**src/rtl/ro_puf_scan_ctrl.sv**
```systemverilog
// Ring-oscillator PUF scan sequencer: walks a 16:1 oscillator mux,
// counts edges per oscillator and compares adjacent pairs.
//
// Ports:
//   clk        - system clock, rising edge
//   rst_n      - asynchronous active-low reset
//   start      - scan request, sampled only while idle
//   mux_out    - selected oscillator output, asynchronous to clk
//   sel        - oscillator mux select (equals the scan index)
//   busy       - high from start acceptance through the DONE cycle
//   resp_valid - one-cycle strobe, response complete
//   response   - 8-bit PUF response, one bit per oscillator pair
module ro_puf_scan_ctrl #(
    parameter int WINDOW = 256,
    parameter int SETTLE = 4,
    parameter int CNT_W  = 12
) (
    input  logic       clk,
    input  logic       rst_n,
    input  logic       start,
    input  logic       mux_out,
    output logic [3:0] sel,
    output logic       busy,
    output logic       resp_valid,
    output logic [7:0] response
);

    localparam int TMAX = (WINDOW > SETTLE) ? WINDOW : SETTLE;
    localparam int TW   = (TMAX > 1) ? $clog2(TMAX) : 1;
    localparam logic [TW-1:0] SET_LAST = TW'(SETTLE - 1);
    localparam logic [TW-1:0] WIN_LAST = TW'(WINDOW - 1);

    typedef enum logic [2:0] {
        S_IDLE,
        S_SETTLE,
        S_COUNT,
        S_COMPARE,
        S_DONE
    } state_t;

    state_t           state_q, state_d;
    logic [3:0]       idx_q, idx_d;
    logic [TW-1:0]    tmr_q, tmr_d;
    logic [CNT_W-1:0] cnt_q, cnt_d;
    logic [CNT_W-1:0] cnt_a_q, cnt_a_d;
    logic [7:0]       resp_q, resp_d;
    logic             sync1_q, sync2_q, sync3_q;
    logic             rise;
    logic [CNT_W-1:0] cnt_inc;

    // Two-flop synchronizer followed by an edge-detect stage.
    always_ff @(posedge clk or negedge rst_n) begin
        if (!rst_n) begin
            sync1_q <= 1'b0;
            sync2_q <= 1'b0;
            sync3_q <= 1'b0;
        end else begin
            sync1_q <= mux_out;
            sync2_q <= sync1_q;
            sync3_q <= sync2_q;
        end
    end

    assign rise = sync2_q & ~sync3_q;

    // Saturating increment: a clamped count still orders correctly.
    always_comb begin
        cnt_inc = cnt_q;
        if (rise && (cnt_q != {CNT_W{1'b1}})) begin
            cnt_inc = cnt_q + 1'b1;
        end
    end

    always_ff @(posedge clk or negedge rst_n) begin
        if (!rst_n) begin
            state_q <= S_IDLE;
            idx_q   <= '0;
            tmr_q   <= '0;
            cnt_q   <= '0;
            cnt_a_q <= '0;
            resp_q  <= '0;
        end else begin
            state_q <= state_d;
            idx_q   <= idx_d;
            tmr_q   <= tmr_d;
            cnt_q   <= cnt_d;
            cnt_a_q <= cnt_a_d;
            resp_q  <= resp_d;
        end
    end

    always_comb begin
        state_d = state_q;
        idx_d   = idx_q;
        tmr_d   = tmr_q;
        cnt_d   = cnt_q;
        cnt_a_d = cnt_a_q;
        resp_d  = resp_q;
        unique case (state_q)
            S_IDLE: begin
                if (start) begin
                    state_d = S_SETTLE;
                    idx_d   = '0;
                    tmr_d   = '0;
                    resp_d  = '0;
                end
            end
            S_SETTLE: begin
                cnt_d = '0;
                if (tmr_q == SET_LAST) begin
                    tmr_d   = '0;
                    state_d = S_COUNT;
                end else begin
                    tmr_d = tmr_q + 1'b1;
                end
            end
            S_COUNT: begin
                cnt_d = cnt_inc;
                if (tmr_q == WIN_LAST) begin
                    tmr_d = '0;
                    if (!idx_q[0]) begin
                        // First of the pair: keep its count for the compare.
                        cnt_a_d = cnt_inc;
                        idx_d   = idx_q + 1'b1;
                        state_d = S_SETTLE;
                    end else begin
                        state_d = S_COMPARE;
                    end
                end else begin
                    tmr_d = tmr_q + 1'b1;
                end
            end
            S_COMPARE: begin
                resp_d[idx_q[3:1]] = (cnt_a_q > cnt_q);
                if (idx_q == 4'd15) begin
                    state_d = S_DONE;
                end else begin
                    idx_d   = idx_q + 1'b1;
                    tmr_d   = '0;
                    state_d = S_SETTLE;
                end
            end
            S_DONE: begin
                state_d = S_IDLE;
            end
            default: begin
                state_d = S_IDLE;
            end
        endcase
    end

    assign sel        = idx_q;
    assign busy       = (state_q != S_IDLE);
    assign resp_valid = (state_q == S_DONE);
    assign response   = resp_q;

endmodule

```
**config.mk**
```make
export PLATFORM = asap7
export DESIGN_NAME = ro_puf_scan_ctrl
export DESIGN_NICKNAME = d
export VERILOG_FILES = /design/src/rtl/ro_puf_scan_ctrl.sv
export SDC_FILE = /design/constraint.sdc
export NUM_CORES = 1
export LEC_CHECK = 0
export ABC_AREA = 1
export BUFFER_PORTS_ARGS = -buffer_cell BUFx3_ASAP7_75t_R
export CAP_MARGIN = 20
export CORE_AREA = 0.5 0.5 9.8 10
export CORNER = BC
export CTS_CLUSTER_SIZE = 30
export DETAILED_ROUTE_END_ITERATION = 8
export DIE_AREA = 0 0 10.3 10.5
export PLACE_DENSITY = 0.89
export SLEW_MARGIN = 10
export SYNTH_ARGS = -nofsm -noshare
export SYNTH_HDL_FRONTEND = slang
export SYNTH_SLANG_ARGS = --single-unit
```
**constraint.sdc**
```tcl
# times in ps, capacitances in fF
create_clock -name clk -period 285 [get_ports clk]
set_input_delay 14.25 -clock clk [delete_from_list [all_inputs] [get_ports clk]]
set_output_delay 14.25 -clock clk [all_outputs]
set_load 1 [all_outputs]
```
==> results.py, run 1 <==
metrics = {
    "final_layout": {
        "multi_input_area_sq_um": 27.1,
        "finish.utilization_pct": 64.7,
        "seq_area_sq_um": 19.0,
        "fin_cells": 513,
        "design_area_sq_um": 56.5,
        "syn_to_final_growth_pct": 11.4,
        "n_fill_cell": 436,
        "drive_above_1_share_pct": 22.8,
        "diodes": 0,
        "fin_nets": 446,
    },
    "run": {
        "max_cap_viol_count": 0,
    },
    "sta": {
        "period_minus_slack_ps": 239,
        "rsz0062_at_grt": "no",
        "maxSlewHeadroom_pct": 75.5,
        "worstMarginPinSlew_ps": 78.5,
        "fin_crit_sh_pct": 83.7,
        "tns_ps": 0,
        "finalHoldViolCount": 0,
        "setup_viol": 0,
        "clock_skew_ps": 5.45,
        "fmax_mhz": 4190,
        "maxSlewViolCount": 0,
        "setup_ws_ps": 46.4,
    },
    "grt": {
        "gr-usage-all-layers_pct": 9.34,
        "grt_overflow": 0,
        "first_global_vias": 3122,
        "grt_max_degree": 31,
        "grt_pass1_wl_um": 1350,
    },
    "synth": {
        "synth_seq_cells": 50,
        "synthAdderAreaFrac_pct": 0.259,
        "synth-simple-area-share_pct": 28.0,
        "synth_comb_area_leader": "simple AND/OR/NAND/NOR gates",
        "synth_warnings": 1,
        "seq_area_frac_synth_pct": 37.4,
        "syn_area_sq_um": 50.7,
        "syn_inst": 370,
        "yosysTopAreaCell": "DFFASRHQNx1",
        "synth-compound-area-share_pct": 17.9,
        "netlist_top_cells_area": "DFFASRHQNx1 37%, OAI21x1 7.6%, NOR2x1 6.0%",
        "ys.flop_type": "DFFASRHQNx1",
        "synthXorXnorAreaFrac_pct": 7.42,
        "synthDominantCellAreaShare_pct": 37.4,
        "async_flop_share_pct": 100,
        "synthTopCellsByCount": "59 x INVx1, 50 x DFFASRHQNx1, 35 x NOR2x1",
        "syn_avg_cell_area_sq_um": 0.137,
        "ys_types": 36,
        "synth_most_common_cell": "INVx1",
    },
    "power": {
        "leakage_nw": 31.7,
        "ir_drop_mv": 2.70,
        "powerDensity_nw_per_um2": 5710,
    },
    "placement": {
        "detailed_place_hpwl_um": 603,
        "routabilityCongestion": 0.543,
        "port_buffers": 17,
        "dp_cells": 496,
        "post-place-ws_ps": 54.0,
        "dpl_cell_area_sq_um": 55.1,
    },
    "setup_path": {
        "end_kind": "register",
        "start_kind": "register",
        "r2r-end": "cnt_a_q[11]$_DFFE_PN0P_",
        "r2r_slack_ps": 46,
        "r2r_cells": 7,
        "crit_path_cell_trace": "INVx2 > AND3x1 > NAND2x1 > NOR2x1 > BUFx3 > NOR2x1 > AOI21x1",
        "r2r-start": "state_q[1]$_DFFE_PN0P_",
        "cp_max_fo": 20,
        "crit_slowest_cell": "DFFASRHQNx1",
        "slowest_delay_ps": 59,
        "cp_data_arrival_time_ps": 267,
        "cp.required_ps": 313,
        "path_common_cell": "NOR2x1",
        "critPathKind": "reg2reg",
    },
    "floorplan": {
        "die_y_um": 10.5,
        "die-width_um": 10.3,
        "initial_core_util_pct": 58.1,
        "dieArea_sq_um": 108,
        "core_area_sq_um": 87.3,
        "ioPinCount": 18,
        "row_count": 35,
    },
    "cts": {
        "cts_root_buf": "BUFx2",
        "postCtsSetupBuffers": 0,
        "cts.sinks": 50,
        "cts_resized": 0,
        "cts_buffers": 5,
        "clk_pin_slew_worst_paths_ps": 36,
        "clock_tree.buffer_depth": 2,
        "cts_htree_levels": 2,
        "tritoncts": "built",
        "clock_latency_ps": 44,
        "cts_hold_buf": 8,
    },
    "status": {
        "status": "complete, no violations",
    },
    "detailed_routing": {
        "drc_errors": 0,
        "ant_nets": 0,
        "vias_per_cell": 6.05,
        "firstDrtPassIters": 3,
        "drt-initial-drc-count": 40,
        "vias": 3104,
        "finalWirelength_um": 765,
        "wl_per_cell_um": 1.49,
    },
    "hold_path": {
        "hold_class": "in2async",
    },
}
[cells by family (layout without fill, tap and decap cells)]
| kind of cell | Yosys count | after routing |
|---|---|---|
| adders and majority gates | 1 | 1 |
| DFF | 50 | 50 |
| and+or+nand+nor | 138 | 138 |
| xor gates and xnor gates | 23 | 23 |
| buffers and inverters | 80 | 104 |
| other | 1 | 50 |
| AOI/OAI and AO/OA | 77 | 77 |
[through the flow]
step,hold WS (ps),power [W]
after global placement,14.5,0.000194
after global routing,9.48,0.000331
after floorplan,-2.65,0.000187
after CTS,1.62,0.000323
after detailed placement,14.7,0.000194
final,9.02,0.000323
[final cells by class]
type	instances	share of cell area (%)
tap	70	3.61
timing repair buffer	27	3.95
clock buffer	6	0.955
inverter	69	5.78
sequential	50	33.6
tie	50	3.87
clock inverter	2	0.258
multi-input combinational	239	48.0
[metal layers]
metal / up-vias / GRT usage (%) / wire, um
M4: 16 / 1.47 / 55
M3: 143 / 21.1 / 425
M5: 0 / 1.75 / 12
M1: 1252 / - / -
M2: 1693 / 20.7 / 272
M6: 0 / 0 / 0
M7: - / 0 / 0
[power by group]
part           internal (W)  leakage [nW]  switching [W]
combinational    0.00000484          25.8      0.0000161
clock             0.0000441         0.468      0.0000872
sequential         0.000170          5.50    0.000000223
[how the worst max path moves through the flow]
stage | end | depth (start not counted) | slack [ps] | from
final | cnt_a_q[11]$_DFFE_PN0P_ | 7 | 46 | state_q[1]$_DFFE_PN0P_
after global routing | cnt_a_q[9]$_DFFE_PN0P_ | 7 | 38 | state_q[1]$_DFFE_PN0P_
after CTS | sel[1]$_DFFE_PN0P_ | 8 | 51 | state_q[1]$_DFFE_PN0P_
after detailed placement | sel[1]$_DFFE_PN0P_ | 8 | 54 | state_q[1]$_DFFE_PN0P_
after global placement | sel[1]$_DFFE_PN0P_ | 8 | 60 | state_q[1]$_DFFE_PN0P_
after floorplan | response[0]$_DFFE_PN0P_ | 8 | 98 | cnt_q[7]$_DFFE_PN0P_
[critical path: cells and delay by family, from the launching register on]
kind,cells,cell delay (ps)
simple gates,4,97
flops,1,59
buf+inv,2,46
compound gates,1,12
[cell usage in the layout, fill, tap and decap left out, types with 6 or more instances in the layout]
cell type / instances
BUFx2: 14
AND2x2: 12
XOR2x2: 13
NAND3x1: 9
TIEHIx1: 50
AOI21x1: 16
DFFASRHQNx1: 50
OAI21x1: 33
OR3x1: 6
NOR2x2: 12
AO21x1: 11
NAND2x1: 33
BUFx3: 18
NOR2x1: 35
AND3x1: 11
OAI22x1: 8
INVx1: 59
[sequential cells by signal, indices dropped and copies added (netlist names)]
name	count
cnt_q	12
cnt_a_q	12
sync2_q	1
sync3_q	1
state_q	3
response	8
sel	4
sync1_q	1
tmr_q	8
Power figures use the tool's default switching activity.
==> inputs of run 2 (changes only) <==
- ABC_AREA: 1 -> 0
- PLACE_DENSITY: 0.89 -> 0.87
- clock period: 285 -> 210 ps (I/O delays scaled with it)
==> results.py, run 2 <==
metrics = {
    "detailed_routing": {
        "finalWirelength_um": 904,
        "drc_errors": 0,
        "vias": 3521,
        "vias_per_cell": 6.80,
        "wl_per_cell_um": 1.75,
        "firstDrtPassIters": 4,
        "ant_nets": 0,
        "drt-initial-drc-count": 78,
    },
    "placement": {
        "dp_cells": 496,
        "routabilityCongestion": 0.586,
        "port_buffers": 17,
        "post-place-ws_ps": -1.07,
        "detailed_place_hpwl_um": 647,
    },
    "final_layout": {
        "finish.utilization_pct": 64.5,
        "seq_area_sq_um": 19.0,
        "top_regs": "cnt_a_q x12, cnt_q x12",
        "fin_nets": 451,
        "multi_input_area_sq_um": 24.3,
        "drive_above_1_share_pct": 34.6,
        "n_fill_cell": 432,
        "diodes": 0,
        "layout_common_cells": "64 x BUFx3, 50 x DFFASRHQNx1, 50 x TIEHIx1, 42 x INVx1, 26 x AO21x1",
        "final_common_cell": "BUFx3",
        "syn_to_final_growth_pct": 20.9,
        "fin_cells": 518,
    },
    "synth": {
        "seq_area_frac_synth_pct": 40.7,
        "yosysTopAreaCell": "DFFASRHQNx1",
        "synth_seq_cells": 50,
        "ys.flop_type": "DFFASRHQNx1",
        "synth_warnings": 1,
        "syn_avg_cell_area_sq_um": 0.138,
        "netlist_top_cells_area": "DFFASRHQNx1 41%, AO21x1 4.9%, OA21x2 4.6%",
        "synthTopCellsByCount": "50 x DFFASRHQNx1, 42 x INVx1, 26 x AO21x1",
        "synth_most_common_cell": "DFFASRHQNx1",
        "synthDominantCellAreaShare_pct": 40.7,
        "syn_area_sq_um": 46.5,
        "async_flop_share_pct": 100,
        "syn_inst": 338,
        "ys_types": 38,
    },
    "grt": {
        "first_global_vias": 3331,
        "grt_pass1_wl_um": 1470,
        "busiest_layer": "M3",
        "grt_overflow": 0,
        "m3_usage_pct": 23.2,
        "gr-usage-all-layers_pct": 10.3,
        "grt_max_degree": 51,
        "grt.m2_usage_pct": 23.1,
        "m4_usage_pct": 1.36,
    },
    "floorplan": {
        "core_area_sq_um": 87.3,
        "row_count": 35,
        "initial_core_util_pct": 53.3,
        "dieArea_sq_um": 108,
        "die-width_um": 10.3,
        "die_y_um": 10.5,
        "ioPinCount": 18,
    },
    "power": {
        "leakage_nw": 37.0,
        "powerDensity_nw_per_um2": 7170,
        "ir_drop_mv": 3.97,
    },
    "sta": {
        "tns_ps": -54.0,
        "worstMarginPinSlew_ps": 162,
        "setup_ws_ps": -5.27,
        "setup_viol": 13,
        "finalHoldWorstSlack_ps": 8.68,
        "maxSlewViolCount": 0,
        "finalHoldViolCount": 0,
        "maxSlewHeadroom_pct": 49.5,
        "clock_skew_ps": 5.30,
        "period_minus_slack_ps": 215,
        "rsz0062_at_grt": "yes",
        "fmax_mhz": 4650,
        "fin_crit_sh_pct": 103,
    },
    "cts": {
        "cts_htree_levels": 2,
        "cts_buffers": 5,
        "clock_latency_ps": 43,
        "clk_pin_slew_worst_paths_ps": 35,
        "tritoncts": "built",
        "clock_tree.buffer_depth": 2,
        "cts_root_buf": "BUFx2",
        "cts.sinks": 50,
    },
    "setup_path": {
        "r2r_slack_ps": -5,
        "start_kind": "register",
        "r2r_cells": 6,
        "cp.required_ps": 240,
        "crit_path_end": "response[0]$_DFFE_PN0P_",
        "crit_path_start": "cnt_q[8]$_DFFE_PN0P_",
        "end_kind": "register",
        "critPathKind": "reg2reg",
        "r2r-end": "response[0]$_DFFE_PN0P_",
        "r2r-start": "cnt_q[8]$_DFFE_PN0P_",
        "cp_data_arrival_time_ps": 245,
        "cp_max_fo": 8,
    },
    "run": {
        "max_cap_viol_count": 0,
    },
    "hold_path": {
        "hp-start": "start",
        "hold_class": "in2reg",
    },
    "status": {
        "status": "finished, violations left",
        "violations": "negative setup slack",
    },
}
run 2: critical path, stage by stage (launching register included):
cell	delay [ps]
DFFASRHQNx1	58
XOR2x2	24
OR4x1	26
OR5x1	32
AOI211x1	14
OA31x2	29
AO22x1	19
run 2: metrics by stage:
stage | area (sq um) | total power, W
after floorplan | 48.9 | 0.000235
after global placement | 54.2 | 0.000244
after detailed placement | 54.2 | 0.000244
after CTS | 55.4 | 0.000403
after global routing | 56.2 | 0.000415
final | 56.2 | 0.000403
run 2: how the worst min path moves through the flow:
stage,end,slack (ps),depth (start not counted)
final,tmr_q[5]$_DFFE_PN0P_,9,4
after global routing,sync1_q$_DFF_PN0_,8,5
after CTS,tmr_q[5]$_DFFE_PN0P_,8,4
after detailed placement,sync1_q$_DFF_PN0_,11,1
after global placement,sync1_q$_DFF_PN0_,11,1
after floorplan,cnt_a_q[0]$_DFFE_PN0P_,-6,0
run 2: area by class of cell:
type | instances | area share, %
timing repair buffer | 72 | 11.2
inverter | 42 | 3.27
tie | 50 | 3.89
clock buffer | 6 | 0.778
clock inverter | 2 | 0.285
tap | 70 | 3.63
sequential | 50 | 33.7
multi-input combinational | 226 | 43.3
run 2: repair_timing:
action                                  in CTS  in global routing
hold endpoints to repair                    51                  0
hold buffers                                 6                  0
endpoints found under the setup margin      11                 22
pin swaps                                    1                 11
gates resized for setup                      1                  6
setup buffers                                1                  6
gates cloned                                 0                  1
run 2: logic make-up after synthesis:
| group | synth area share [%] |
|---|---|
| buffers and inverters | 7.80 |
| other | 0.0940 |
| AO/OA/AOI/OAI | 23.7 |
| XOR/XNOR | 5.89 |
| AND/OR/NAND/NOR | 21.5 |
| adder cells (fa/ha/maj) | 0.282 |
| flip-flops | 40.7 |
run 2: routing by layer:
layer	routed length, um	share of wire, %	vias to the layer above
M7	0	0	-
M6	0	0	0
M5	15	1.7	0
M4	82	9.1	21
M3	494	55	237
M2	311	34	1936
M1	-	-	1327
run 2: where the power goes:
part | internal [W] | switching (W) | leakage (nW)
logic | 0.00000452 | 0.0000183 | 31.3
registers | 0.000217 | 0.000000465 | 5.29
clock network | 0.0000448 | 0.000118 | 0.375
==> inputs of run 3 (changes only) <==
- ABC_AREA: 0 -> unset
- CORE_AREA: 0.5 0.5 9.8 10 -> 0.5 0.5 12.5 8
- DIE_AREA: 0 0 10.3 10.5 -> 0 0 13 8.5
- PLACE_DENSITY: 0.87 -> 0.86
==> results.py, run 3 (synthesized netlist as in run 2, its figures left out) <==
metrics = {
    "status": {
        "status": "complete, no violations",
    },
    "grt": {
        "grt_max_degree": 51,
        "grt_overflow": 0,
        "grt_pass1_wl_um": 1440,
        "gr-usage-all-layers_pct": 10.7,
        "first_global_vias": 2987,
    },
    "detailed_routing": {
        "vias": 3523,
        "vias_per_cell": 7.07,
        "finalWirelength_um": 917,
        "drc_errors": 0,
        "ant_nets": 0,
        "firstDrtPassIters": 4,
        "drt-initial-drc-count": 68,
        "wl_per_cell_um": 1.84,
    },
    "final_layout": {
        "diodes": 0,
        "final_common_cell": "BUFx3",
        "top_regs": "cnt_a_q x12, cnt_q x12",
        "design_area_sq_um": 55.6,
        "layout_common_cells": "62 x BUFx3, 50 x DFFASRHQNx1, 50 x TIEHIx1, 42 x INVx1, 26 x AO21x1",
        "syn_to_final_growth_pct": 19.5,
        "drive_above_1_share_pct": 34.2,
        "fin_nets": 448,
    },
    "sta": {
        "maxSlewViolCount": 0,
        "rsz0062_at_grt": "yes",
        "worstMarginPinSlew_ps": 167,
        "setup_viol": 0,
        "period_minus_slack_ps": 210,
        "clock_skew_ps": 3.26,
        "maxSlewHeadroom_pct": 47.7,
        "fin_crit_sh_pct": 99.8,
        "fmax_mhz": 4770,
        "finalHoldWorstSlack_ps": 9.29,
        "finalHoldViolCount": 0,
    },
    "cts": {
        "cts.sinks": 50,
        "cts_root_buf": "BUFx4",
        "tritoncts": "built",
        "cts_htree_levels": 2,
        "cts_buffers": 5,
        "clock_latency_ps": 45,
        "clk_pin_slew_worst_paths_ps": 21,
        "clock_tree.buffer_depth": 2,
    },
    "power": {
        "p_comb_share_pct": 5.2,
        "p_sw_share_pct": 30.3,
        "seqPwrFrac_pct": 50.0,
        "p_sw_w": 0.000131,
        "p_int_w": 0.000303,
        "p_clk_share_pct": 44.8,
        "leakage_nw": 36.6,
        "powerDensity_nw_per_um2": 7810,
        "ir_drop_mv": 2.94,
    },
    "floorplan": {
        "row_count": 27,
        "dieArea_sq_um": 111,
        "initial_core_util_pct": 53.5,
        "core_area_sq_um": 87.0,
        "ioPinCount": 18,
        "die-width_um": 13,
        "die_y_um": 8.50,
    },
    "setup_path": {
        "end_kind": "register",
        "crit_slowest_cell": "DFFASRHQNx1",
        "slowest_delay_ps": 53,
        "start_kind": "register",
        "cp.required_ps": 241,
        "critPathKind": "reg2reg",
        "crit_path_cell_trace": "XOR2x2 > OR4x1 > OR5x1 > AOI211x1 > OA31x2 > AO22x1",
        "cp_data_arrival_time_ps": 241,
        "cp_top_family": "simple AND/OR/NAND/NOR gates",
        "cp_max_fo": 8,
        "r2r_slack_ps": 0.4,
        "path_buf_inv": 0,
    },
    "placement": {
        "port_buffers": 17,
        "detailed_place_hpwl_um": 705,
        "routabilityCongestion": 0.621,
        "dpl_cell_area_sq_um": 53.8,
    },
    "hold_path": {
        "hold_class": "in2reg",
    },
    "run": {
        "max_cap_viol_count": 0,
    },
}
-- run 3: final timing paths --
kind,end,depth (start not counted),from
worst max-delay path,response[2]$_DFFE_PN0P_,6,cnt_q[9]$_DFFE_PN0P_
worst min-delay path,sync1_q$_DFF_PN0_,5,mux_out
worst max register to register,response[2]$_DFFE_PN0P_,6,cnt_q[9]$_DFFE_PN0P_
worst min register to register,sync2_q$_DFF_PN0_,1,sync1_q$_DFF_PN0_
max in group asynchronous,cnt_q[7]$_DFFE_PN0P_,3,rst_n
min in group asynchronous,sync1_q$_DFF_PN0_,3,rst_n
-- run 3: cell type report --
| type | instances | area [sq um] |
|---|---|---|
| Timing Repair Buffer | 70 | 6.15 |
| Tie cell | 50 | 2.19 |
| Clock inverter | 1 | 0.0729 |
| Tap cell | 54 | 1.57 |
| Multi-Input combinational cell | 225 | 24.2 |
| Sequential cell | 50 | 19.0 |
| Clock buffer | 6 | 0.685 |
| Inverter | 42 | 1.84 |
| Fill cell | 400 | 31.4 |
-- run 3: routing by layer --
layer  routed length [um]  global-route usage, %  vias up  part of all wire (%)
M1                      -                      -     1318                     -
M6                      0                      0        0                     0
M3                    398                   17.8      296                    43
M7                      0                      0        -                     0
M2                    357                   29.3     1885                    39
M5                     13                   1.63        2                   1.4
M4                    147                   3.87       22                    16
-- run 3: power by group through the flow --
stage          Clock, W  Sequential, W  Combinational [W]
6_report       0.000194       0.000217          0.0000227
5_1_grt        0.000205       0.000217          0.0000244
4_1_cts        0.000195       0.000217          0.0000223
3_5_place_dp          0       0.000224          0.0000200
3_3_place_gp          0       0.000224          0.0000198
2_1_floorplan         0       0.000224          0.0000104
-- run 3: through the flow --
stage | utilization, % | total power (W) | setup WS, ps | setup TNS [ps] | cells
after floorplan | - | 0.000235 | -15.1 | -128 | 387
after global placement | 61.9 | 0.000244 | 4.72 | 0 | 480
after detailed placement | 61.9 | 0.000244 | 0.538 | 0 | 480
after CTS | 63.4 | 0.000435 | 0.0474 | 0 | 495
after global routing | 64.0 | 0.000447 | -3.47 | -28.6 | 498
final | 64.0 | 0.000434 | 0.404 | 0 | 498
-- run 3: repair_timing --
item / in CTS / in global routing
cloned: 0 / 0
hold endpoints to repair: 51 / 0
gates resized for setup: 0 / 6
pin swaps: 0 / 9
setup endpoints to repair: 9 / 22
hold buffers: 6 / 0
setup buffers: 2 / 3
-- run 3: worst register-to-register path: cells and delay by family, from the launching register on --
kind             cells  stage delay [ps]
AND/OR/NAND/NOR      2               60
AO/OA/AOI/OAI        3               60
flip-flops           1               53
XOR/XNOR             1               24
